==> src/rtl/ula_arbiter.sv <==
// Two-requester round-robin front end for the shared combinational ULA.
// Issues one op at a time and returns its result on a valid/ready channel.
module ula_arbiter #(
    parameter int unsigned N = 8
) (
    input  logic         clk,
    input  logic         rst,
    input  logic         req0,
    input  logic [N-1:0] A0,
    input  logic [N-1:0] B0,
    input  logic [2:0]   op0,
    output logic         gnt0,
    input  logic         req1,
    input  logic [N-1:0] A1,
    input  logic [N-1:0] B1,
    input  logic [2:0]   op1,
    output logic         gnt1,
    output logic [N-1:0] ula_A,
    output logic [N-1:0] ula_B,
    output logic [2:0]   ula_selec,
    output logic         ula_en,
    input  logic [N:0]   ula_S,
    output logic         rsp_valid,
    input  logic         rsp_ready,
    output logic [N:0]   rsp_data,
    output logic         rsp_id,
    output logic         rsp_err
);
    typedef enum logic [1:0] {IDLE, EXEC, ERR, RESP} state_t;

    localparam logic [2:0] OP_RSVD = 3'b111;

    state_t         state;
    logic           last_grant;

    logic           any_req_c;
    logic           win_c;
    logic [N-1:0]   win_a_c;
    logic [N-1:0]   win_b_c;
    logic [2:0]     win_op_c;

    // Winner selection: on contention the requester not granted last time wins.
    always_comb begin
        any_req_c = req0 | req1;
        win_c     = (req0 & req1) ? ~last_grant : req1;
        win_a_c   = win_c ? A1 : A0;
        win_b_c   = win_c ? B1 : B0;
        win_op_c  = win_c ? op1 : op0;
    end

    always_ff @(posedge clk or posedge rst) begin
        if (rst) begin
            state      <= IDLE;
            last_grant <= 1'b1;
            gnt0       <= 1'b0;
            gnt1       <= 1'b0;
            ula_A      <= '0;
            ula_B      <= '0;
            ula_selec  <= '0;
            ula_en     <= 1'b0;
            rsp_valid  <= 1'b0;
            rsp_data   <= '0;
            rsp_id     <= 1'b0;
            rsp_err    <= 1'b0;
        end else begin
            gnt0 <= 1'b0;
            gnt1 <= 1'b0;
            case (state)
                IDLE: begin
                    if (any_req_c) begin
                        ula_A      <= win_a_c;
                        ula_B      <= win_b_c;
                        ula_selec  <= win_op_c;
                        gnt0       <= ~win_c;
                        gnt1       <= win_c;
                        last_grant <= win_c;
                        rsp_id     <= win_c;
                        // Reserved opcode bypasses the ULA entirely.
                        if (win_op_c == OP_RSVD) begin
                            state <= ERR;
                        end else begin
                            ula_en <= 1'b1;
                            state  <= EXEC;
                        end
                    end
                end
                EXEC: begin
                    rsp_data  <= ula_S;
                    rsp_err   <= 1'b0;
                    rsp_valid <= 1'b1;
                    ula_en    <= 1'b0;
                    state     <= RESP;
                end
                ERR: begin
                    rsp_data  <= '0;
                    rsp_err   <= 1'b1;
                    rsp_valid <= 1'b1;
                    state     <= RESP;
                end
                RESP: begin
                    if (rsp_ready) begin
                        rsp_valid <= 1'b0;
                        state     <= IDLE;
                    end
                end
                default: state <= IDLE;
            endcase
        end
    end
endmodule

==> config.mk <==
export PLATFORM = asap7
export DESIGN_NAME = ula_arbiter
export DESIGN_NICKNAME = d
export VERILOG_FILES = /design/src/rtl/ula_arbiter.sv
export SDC_FILE = /design/constraint.sdc
export NUM_CORES = 1
export LEC_CHECK = 0
export CAP_MARGIN = 40
export CORE_MARGIN = 3
export CORE_UTILIZATION = 41
export CORNER = BC
export DETAILED_ROUTE_END_ITERATION = 16
export DONT_BUFFER_PORTS = 1
export GPL_ROUTABILITY_DRIVEN = 0
export PLACE_DENSITY = 0.67
export SLEW_MARGIN = 10
export SYNTH_ARGS = -nofsm -noshare
export SYNTH_HDL_FRONTEND = slang
export SYNTH_SLANG_ARGS = --single-unit
==> constraint.sdc <==
# times in ps, capacitances in fF
create_clock -name clk -period 220 [get_ports clk]
set_input_delay 33 -clock clk [delete_from_list [all_inputs] [get_ports clk]]
set_output_delay 33 -clock clk [all_outputs]
set_load 1 [all_outputs]
==> impl_metrics.yaml, run 1 <==
outcome:
  status: "finished clean"
grt:
  grt_pass1_wl_mm: 1.05
  grt_use_m4: 0.0301
  grt-ovfl-total: 0
  m3_usage: 0.0744
  use_m2: 0.0712
  grt_usage: 0.0449
  grt-busiest-layer: "M3"
  grt_max_degree: 20
  grt_pass1_vias: 1887
cts:
  cts_max_path_buffers: 2
  numCtsBuffers: 5
  clk_latency_ps: 39
  root_buffer: "BUFx2"
  cts_sinks: 37
  cts_tree: "done"
  clk_pin_slew_ps: 26
  h-tree-depth: 2
drt:
  via_per_inst: 6.45
  drtIter0Drc: 65
  via_count: 1979
  wl_m3_um: 299
  drtAntennaViolNets: 0
  m2Wirelength_um: 215
  m4_length_um: 91
  dr.pass1.iters: 2
  post-route-drc-count: 0
  post_drt_wl_per_cell_um: 2.42
  routed_wl_um: 742
yosys:
  synth_adder_area_share: 0.00503
  synth_sequential_area_ratio: 0.537
  synth.most_common_cell: "INVx1"
  synth-compound-area-share: 0.248
  ys_warn_count: 1
  syn_avg_cell_area_um2: 0.151
  syn-instance-count: 173
  ys_top_cells_by_count: "INVx1, DFFASRHQNx1, AO21x1, AO222x2"
  synth_xor_area_frac: 0
  synth_comb_area_leader: "compound AO/OA/AOI/OAI gates"
  syn_area_um2: 26.1
  yosys.area_share.simple: 0.107
  synth_flop_cell: "DFFASRHQNx1"
  yosysTopAreaCellShare: 0.537
  synth.area.top_cells: "DFFASRHQNx1, AO222x2, AO21x1, INVx1, AND2x2"
  yosys.area.top_type: "DFFASRHQNx1"
  yosysUniqueCellTypes: 20
  async_flop_share: 1.00
  ys_ff_latch: 37
critical_path:
  cp_data_required_time_ps: 256
  reg2reg_to: "ula_A[6]"
  critical_path_class: "flip-flop to flip-flop"
  r2r_slack_ps: 28
  start_kind: "flip-flop"
  crit_arrival_ps: 228
  reg2regPathDepth: 4
  crit_fanout: 19
  cp-end-kind: "flip-flop"
  rr_startpoint: "last_grant"
hold_path:
  whs_path_depth: 3
  min_from: "op1[0]"
  hp-class: "input pin to flip-flop"
  holdPathEnd: "ula_selec[0]"
power_and_ir_drop:
  power_density_nw_per_um2: 34300
  combPwrFrac: 0.473
  p_leak_nw: 14.0
  p_int_w: 0.000715
  sequentialPowerShare: 0.397
  pwr-share-clk: 0.131
  switchingPower_w: 0.000399
  p_sw_frac: 0.358
  irDropWorstVdd_mv: 6.73
die:
  ios: 86
  die-area_um2: 195
  core.rowCount: 28
  core_area_um2: 60.0
  dieHeight_um: 14.0
  start_util: 0.435
  die_w_um: 14.0
flow_run:
  drv_cap: 0
layout:
  syn_to_final_growth_pct: 24.4
  drive_gt1_frac: 0.351
  nets: 302
  diodes: 0
  final_core_util: 0.541
  postLayoutCellArea_um2: 32.5
sta:
  fin_worst_skew_ps: 3.18
  hold_slack_ps: 4.74
  setup_violations: 0
  period_minus_slack_ps: 192
  finalWorstSetupSlack_ps: 28.2
  hold_viol: 0
  worst_slew_pin_slew_ps: 63.5
  fin_tns_setup_ps: 0
  rsz0062_at_grt: "false"
  period_share: 0.872
  slew_violations: 0
  max_freq_mhz: 5220
  slew-limit-headroom: 0.802
placement:
  placed_area_um2: 29.1
  place_hpwl_um: 601
  io_buffer_count: 0
  preCtsSetupSlack_ps: 44.2
## logic make-up after synthesis
| group | Yosys count |
|---|---|
| buffers and inverters | 51 |
| DFF | 37 |
| and+or+nand+nor | 30 |
| other | 1 |
| adders and majority gates | 1 |
| AOI/OAI and AO/OA | 53 |
## layout by cell type (no fill, tap or decap), drive strengths merged
| cell type | synthesis | routed |
|---|---|---|
| AO21 | 21 | 21 |
| OA211 | 5 | 5 |
| NOR2 | 2 | 2 |
| AO222 | 16 | 16 |
| OAI21 | 2 | 2 |
| OR2 | 1 | 1 |
| INV | 43 | 45 |
| TIEHI | 1 | 37 |
| MAJ | 1 | 1 |
| AND2 | 11 | 11 |
| DFFASRHQN | 37 | 37 |
| AND3 | 10 | 10 |
| OA21 | 2 | 2 |
| BUF | 8 | 48 |
| NAND2 | 6 | 6 |
| AOI21 | 7 | 7 |
## worst max-delay path, cell delays in order (launching register included)
cell         delay (ps)
DFFASRHQNx1          53
OAI21x1              37
NOR2x2               37
AO222x2              41
BUFx2                14
## power by group through the flow
stage,Sequential (W),Combinational (W),Clock (W)
finish,0.000442,0.000527,0.000145
global route,0.000448,0.000560,0.000158
CTS,0.000443,0.000537,0.000148
detailed placement,0.000451,0.000465,0
global placement,0.000449,0.000460,0
floorplan,0.000446,0.000412,0
## metrics by stage
stage               total power (W)  cells
floorplan                  0.000859    209
CTS                         0.00113    306
global route                0.00117    307
global placement           0.000909    262
detailed placement         0.000916    262
finish                      0.00111    307
## state kept, by name, indices dropped and copies added, names as in the netlist, 2 cells and up
| name | cells |
|---|---|
| ula_B | 8 |
| ula_A | 8 |
| state | 2 |
| ula_selec | 3 |
| rsp_data | 9 |
## area by class of cell
| type | count | area [um2] |
|---|---|---|
| Clock inverter | 2 | 0.160 |
| Multi-Input combinational cell | 84 | 9.40 |
| Sequential cell | 37 | 14.0 |
| Clock buffer | 6 | 0.539 |
| Timing Repair Buffer | 42 | 3.19 |
| Fill cell | 364 | 27.5 |
| Tap cell | 56 | 1.63 |
| Tie cell | 37 | 1.62 |
| Inverter | 43 | 1.90 |
## how the worst max path moves through the flow
| stage | from | endpoint | slack, ps | depth (start not counted) |
|---|---|---|---|---|
| finish | last_grant | ula_A[6] | 28 | 4 |
| global route | last_grant | ula_A[6] | 21 | 4 |
| CTS | last_grant | ula_A[6] | 32 | 4 |
| detailed placement | state[1] | rsp_data[8] | 44 | 5 |
| global placement | state[1] | rsp_data[8] | 47 | 5 |
| floorplan | last_grant | ula_A[7] | 62 | 4 |
## what timing repair did
| action | 4_1_cts | 5_1_grt |
|---|---|---|
| gates resized for setup | 0 | 0 |
| endpoints found under the setup margin | 0 | 0 |
| endpoints found under the hold margin | 25 | 5 |
| setup buffers | 0 | 0 |
| hold buffers | 36 | 1 |
## metal layers
metal	vias up	share of wire
M3	150	0.40
M1	700	-
M4	94	0.12
M6	0	0
M5	0	0.18
M2	1035	0.29
M7	-	0
Note: power is estimated with default switching activity, not from simulation.
==> run 2: changes to the inputs <==
ABC_AREA = 1   (was unset)
BUFFER_PORTS_ARGS = -buffer_cell BUFx2_ASAP7_75t_R   (was unset)
DONT_BUFFER_PORTS = unset   (was 1)
PLACE_DENSITY = 0.79   (was 0.67)
==> run 2 against run 1 <==
Count of clock-buffer cells in the layout is 1 higher. Register-to-register slack improved by 6 ps. Sequential power is 11% higher. Critical path depth grew 2. Die area is 1.4% higher. Largest cell class unchanged. Sequential share of layout area decreased by 4.7 points. Cell area is 12% higher. Combinational power rose by 7.0%. Cell count grew 19%. Area after synthesis increased by 2.4%.
==> impl_metrics.yaml, run 2 <==
layout:
  filler_cell_count: 357
  largest_register_ffs: 9
  top_register: "rsp_data"
  nets: 360
  top_regs: "rsp_data (9), ula_A (8), ula_B (8)"
  postLayoutCellArea_um2: 36.4
  final_common_cell: "BUFx2"
  most-common-layout-cells: "BUFx2, INVx1, DFFASRHQNx1, TIEHIx1, NOR2x1"
  final_core_util: 0.578
  drive_gt1_frac: 0.328
  syn_to_final_growth_pct: 36.3
  diodes: 0
critical_path:
  crit_chain: "INVx1 -> NOR2x1 -> NOR2x1 -> INVx1 -> AOI21x1 -> OAI21x1"
  rr_startpoint: "state[1]"
  crit_fanout: 12
  reg2reg_to: "state[1]"
  slowest_stage: "DFFASRHQNx1"
  r2r_slack_ps: 34
  crit_arrival_ps: 212
  cp_data_required_time_ps: 246
  critical_path_class: "flip-flop to flip-flop"
  critical-path-max-stage-delay_ps: 57
  reg2regPathDepth: 6
  critPathBufInv: 2
  cpLargestDelayFamily: "simple AND/OR/NAND/NOR gates"
  start_kind: "flip-flop"
  cp-end-kind: "flip-flop"
yosys:
  yosysTopAreaCellShare: 0.525
  synth_sequential_area_ratio: 0.525
  ys_ff_latch: 37
  syn_avg_cell_area_um2: 0.146
  ys_warn_count: 1
  syn_area_um2: 26.7
  ys_top_cells_by_count: "INVx1, DFFASRHQNx1, NOR2x1, AO221x1, NAND2x1"
  yosys.area.top_type: "DFFASRHQNx1"
  yosysUniqueCellTypes: 20
  synth.most_common_cell: "INVx1"
  synth_flop_cell: "DFFASRHQNx1"
  syn-instance-count: 183
  async_flop_share: 1.00
  synth.area.top_cells: "DFFASRHQNx1, AO221x1, NOR2x1, INVx1, NAND2x1"
drt:
  via_per_inst: 5.64
  m2Wirelength_um: 208
  via_count: 2063
  drtAntennaViolNets: 0
  wl_m3_um: 306
  routed_wl_um: 739
  m4_length_um: 94
  post_drt_wl_per_cell_um: 2.02
  post-route-drc-count: 0
  drtIter0Drc: 45
  dr.pass1.iters: 4
power_and_ir_drop:
  power_density_nw_per_um2: 32700
  p_leak_nw: 14.8
  irDropWorstVdd_mv: 4.78
sta:
  worst_slew_pin_slew_ps: 116
  hold_viol: 0
  period_share: 0.846
  max_freq_mhz: 5370
  rsz0062_at_grt: "false"
  fin_worst_skew_ps: 2.70
  finalWorstSetupSlack_ps: 33.8
  slew-limit-headroom: 0.637
  slew_violations: 0
  hold_slack_ps: 5.80
  setup_violations: 0
  fin_tns_setup_ps: 0
  period_minus_slack_ps: 186
cts:
  cts_hold_buf: 0
  numCtsBuffers: 5
  h-tree-depth: 2
  cts_max_path_buffers: 2
  root_buffer: "BUFx2"
  clk_latency_ps: 37
  postCtsSetupBuffers: 0
  clk_pin_slew_ps: 24
  cts_sinks: 37
  cts-resized-gates: 0
  cts_tree: "done"
hold_path:
  hp-class: "input pin to flip-flop"
  whs_path_depth: 2
  min_from: "ula_S[7]"
  holdPathEnd: "rsp_data[7]"
die:
  core.rowCount: 29
  ios: 86
  start_util: 0.424
  die-area_um2: 198
  core_area_um2: 63.0
  dieHeight_um: 14.1
  die_w_um: 14.1
placement:
  preCtsSetupSlack_ps: 36.7
  place_hpwl_um: 635
  placed_area_um2: 35.8
  io_buffer_count: 85
grt:
  grt_max_degree: 21
  grt_pass1_wl_mm: 1.08
  grt_usage: 0.0446
  grt-ovfl-total: 0
  grt_pass1_vias: 2029
flow_run:
  drv_cap: 0
outcome:
  status: "finished clean"
## run 2: how the worst max path moves through the flow
stage                   from          end  depth (start not counted)
finish              state[1]     state[1]                          6
global route        state[1]     state[1]                          6
CTS                 state[1]     state[1]                          6
detailed placement  state[1]     state[1]                          6
global placement    state[1]     state[1]                          6
floorplan           state[1]  rsp_data[0]                          5
## run 2: power breakdown
part | internal, W | leakage [nW] | switching, W | total, W
Clock | 0.0000569 | 0.413 | 0.0000778 | 0.000135
Sequential | 0.000412 | 4.21 | 0.0000789 | 0.000491
Combinational | 0.000278 | 10.2 | 0.000287 | 0.000564
Total | 0.000747 | 14.8 | 0.000443 | 0.00119
## run 2: logic make-up (layout without fill, tap and decap cells)
family / count (synthesis) / in the layout / share of synthesized area
AO/OA/AOI/OAI: 44 / 44 / 0.205
buffers and inverters: 55 / 144 / 0.109
flip-flops: 37 / 37 / 0.525
other: 1 / 37 / 0.00164
AND/OR/NAND/NOR: 46 / 46 / 0.160
## run 2: stage by stage
step	std cells	total power (W)
finish	366	0.00119
global route	366	0.00125
CTS	366	0.00120
detailed placement	359	0.00107
global placement	359	0.00106
floorplan	219	0.000887
## run 2: worst reg2reg max path: stages (launching register included)
cell         delay, ps
DFFASRHQNx1         57
INVx1               22
NOR2x1              28
NOR2x1              33
INVx1               16
AOI21x1              9
OAI21x1             10
## run 2: layout make-up
class	instances	area [um2]	area share
Tie cell	37	1.62	0.0444
Tap cell	58	1.69	0.0464
Timing Repair Buffer	87	6.49	0.178
Multi-Input combinational cell	90	9.74	0.267
Sequential cell	37	14.0	0.385
Clock buffer	7	0.612	0.0168
Inverter	50	2.26	0.0620
## run 2: layer usage
layer	GRT usage	vias to the layer above	part of all wire
M5	0.0458	0	0.18
M4	0.0269	82	0.13
M6	0	0	0
M3	0.0788	140	0.41
M1	-	792	-
M7	0	-	0
M2	0.0720	1049	0.28
==> run 3: changes to the inputs <==
PLACE_DENSITY = 0.81   (was 0.79)
clock period = 165 ps   (was 220 ps; I/O delays follow)
==> run 3 against run 2 <==
Largest power group unchanged. Fmax up 14%. Count of clock-buffer cells in the layout up 1. Sequential share of layout area down 4.1 points. Total power up 46%. Combinational power up 49%. Setup slack worse by 33 ps. Die area unchanged. Hold slack worse by 2.5 ps. Clock skew up 1.0 ps. Global-route usage up 0.27 points. Critical path depth up 2.
==> impl_metrics.yaml, run 3 (synthesized netlist as in run 2, its figures left out) <==
grt:
  grt_max_degree: 20
  grt_pass1_vias: 2284
  grt-ovfl-total: 0
  grt_pass1_wl_mm: 1.16
  grt_usage: 0.0473
drt:
  post_drt_wl_per_cell_um: 1.87
  dr.pass1.iters: 4
  via_count: 2323
  via_per_inst: 5.54
  post-route-drc-count: 0
  routed_wl_um: 782
  drtAntennaViolNets: 0
  drtIter0Drc: 66
critical_path:
  r2r_slack_ps: 1
  critical_path_class: "flip-flop to flip-flop"
  start_kind: "flip-flop"
  crit_fanout: 4
  cp-end-kind: "flip-flop"
  cp_data_required_time_ps: 190
  reg2regPathDepth: 8
  critical-path-max-stage-delay_ps: 49
  crit_arrival_ps: 189
  crit_chain: "INVx1 -> AOI21x1 -> BUFx3 -> NAND2x1 -> NAND2x1 -> NOR2x1 -> AOI21x1 -> OAI21x1"
  slowest_stage: "DFFASRHQNx1"
layout:
  final_common_cell: "BUFx2"
  syn_to_final_growth_pct: 52.4
  final_core_util: 0.647
  diodes: 0
  most-common-layout-cells: "BUFx2, INVx1, DFFASRHQNx1, TIEHIx1, NOR2x1"
  top_regs: "rsp_data (9), ula_A (8), ula_B (8)"
  top_register: "rsp_data"
  drive_gt1_frac: 0.429
  largest_register_ffs: 9
  nets: 412
  postLayoutCellArea_um2: 40.7
sta:
  max_freq_mhz: 6100
  setup_violations: 0
  period_share: 0.994
  hold_slack_ps: 3.28
  slew-limit-headroom: 0.765
  fin_tns_setup_ps: 0
  worst_slew_pin_slew_ps: 75.3
  finalWorstSetupSlack_ps: 0.971
  period_minus_slack_ps: 164
  fin_worst_skew_ps: 3.72
  hold_viol: 0
  slew_violations: 0
  rsz0062_at_grt: "true"
die:
  die-area_um2: 198
  core.rowCount: 29
  die_w_um: 14.1
  dieHeight_um: 14.1
  ios: 86
  core_area_um2: 63.0
  start_util: 0.424
placement:
  io_buffer_count: 85
  placed_area_um2: 36.5
  place_hpwl_um: 635
  preCtsSetupSlack_ps: 6.14
cts:
  root_buffer: "BUFx2"
  cts_max_path_buffers: 2
  clk_pin_slew_ps: 25
  h-tree-depth: 2
  cts_tree: "done"
  clk_latency_ps: 39
  numCtsBuffers: 5
  cts_sinks: 37
power_and_ir_drop:
  irDropWorstVdd_mv: 7.99
  p_leak_nw: 17.7
  power_density_nw_per_um2: 42600
hold_path:
  whs_path_depth: 3
  hp-class: "input pin to flip-flop"
outcome:
  status: "finished clean"
flow_run:
  drv_cap: 0
run 3: layout make-up:
type	instances	area (um2)
sequential	37	14.0
clock buffer	8	0.948
timing repair buffer	138	10.3
multi-input combinational	90	9.74
inverter	50	2.30
tap	58	1.69
tie	37	1.62
fill	364	22.3
timing repair inverter	1	0.0729
run 3: worst paths after layout:
kind | from | to
max reg2reg | last_grant | state[1]
min reg2reg | ula_selec[2] | ula_selec[2]
min | rsp_ready | rsp_valid
max | last_grant | state[1]
min in group asynchronous | rst | rsp_id
max in group asynchronous | rst | rsp_data[0]
run 3: timing repair:
item	CTS	global route
setup buffers	0	2
resized for setup	0	3
setup endpoints to repair	0	20
hold endpoints to repair	34	1
hold buffers	41	1
run 3: routing by layer:
| layer | GRT usage | wire, um |
|---|---|---|
| M6 | 0 | 0 |
| M5 | 0.0381 | 107 |
| M4 | 0.0244 | 89 |
| M2 | 0.0750 | 218 |
| M3 | 0.0957 | 367 |
| M7 | 0 | 0 |
run 3: power breakdown:
part,switching [W],internal [W]
Combinational,0.000408,0.000432
Clock,0.000108,0.000136
Sequential,0.000100,0.000550
run 3: stage by stage:
step           instances  power [W]
2_1_floorplan        219    0.00118
3_3_place_gp         366    0.00146
3_5_place_dp         366    0.00147
4_1_cts              415    0.00174
5_1_grt              419    0.00181
6_report             419    0.00173
run 3: critical path, delay by kind of cell (launching register included):
family | cells | cell delay (ps)
and+or+nand+nor | 3 | 30
buffers and inverters | 2 | 35
AOI/OAI and AO/OA | 3 | 35
DFF | 1 | 49
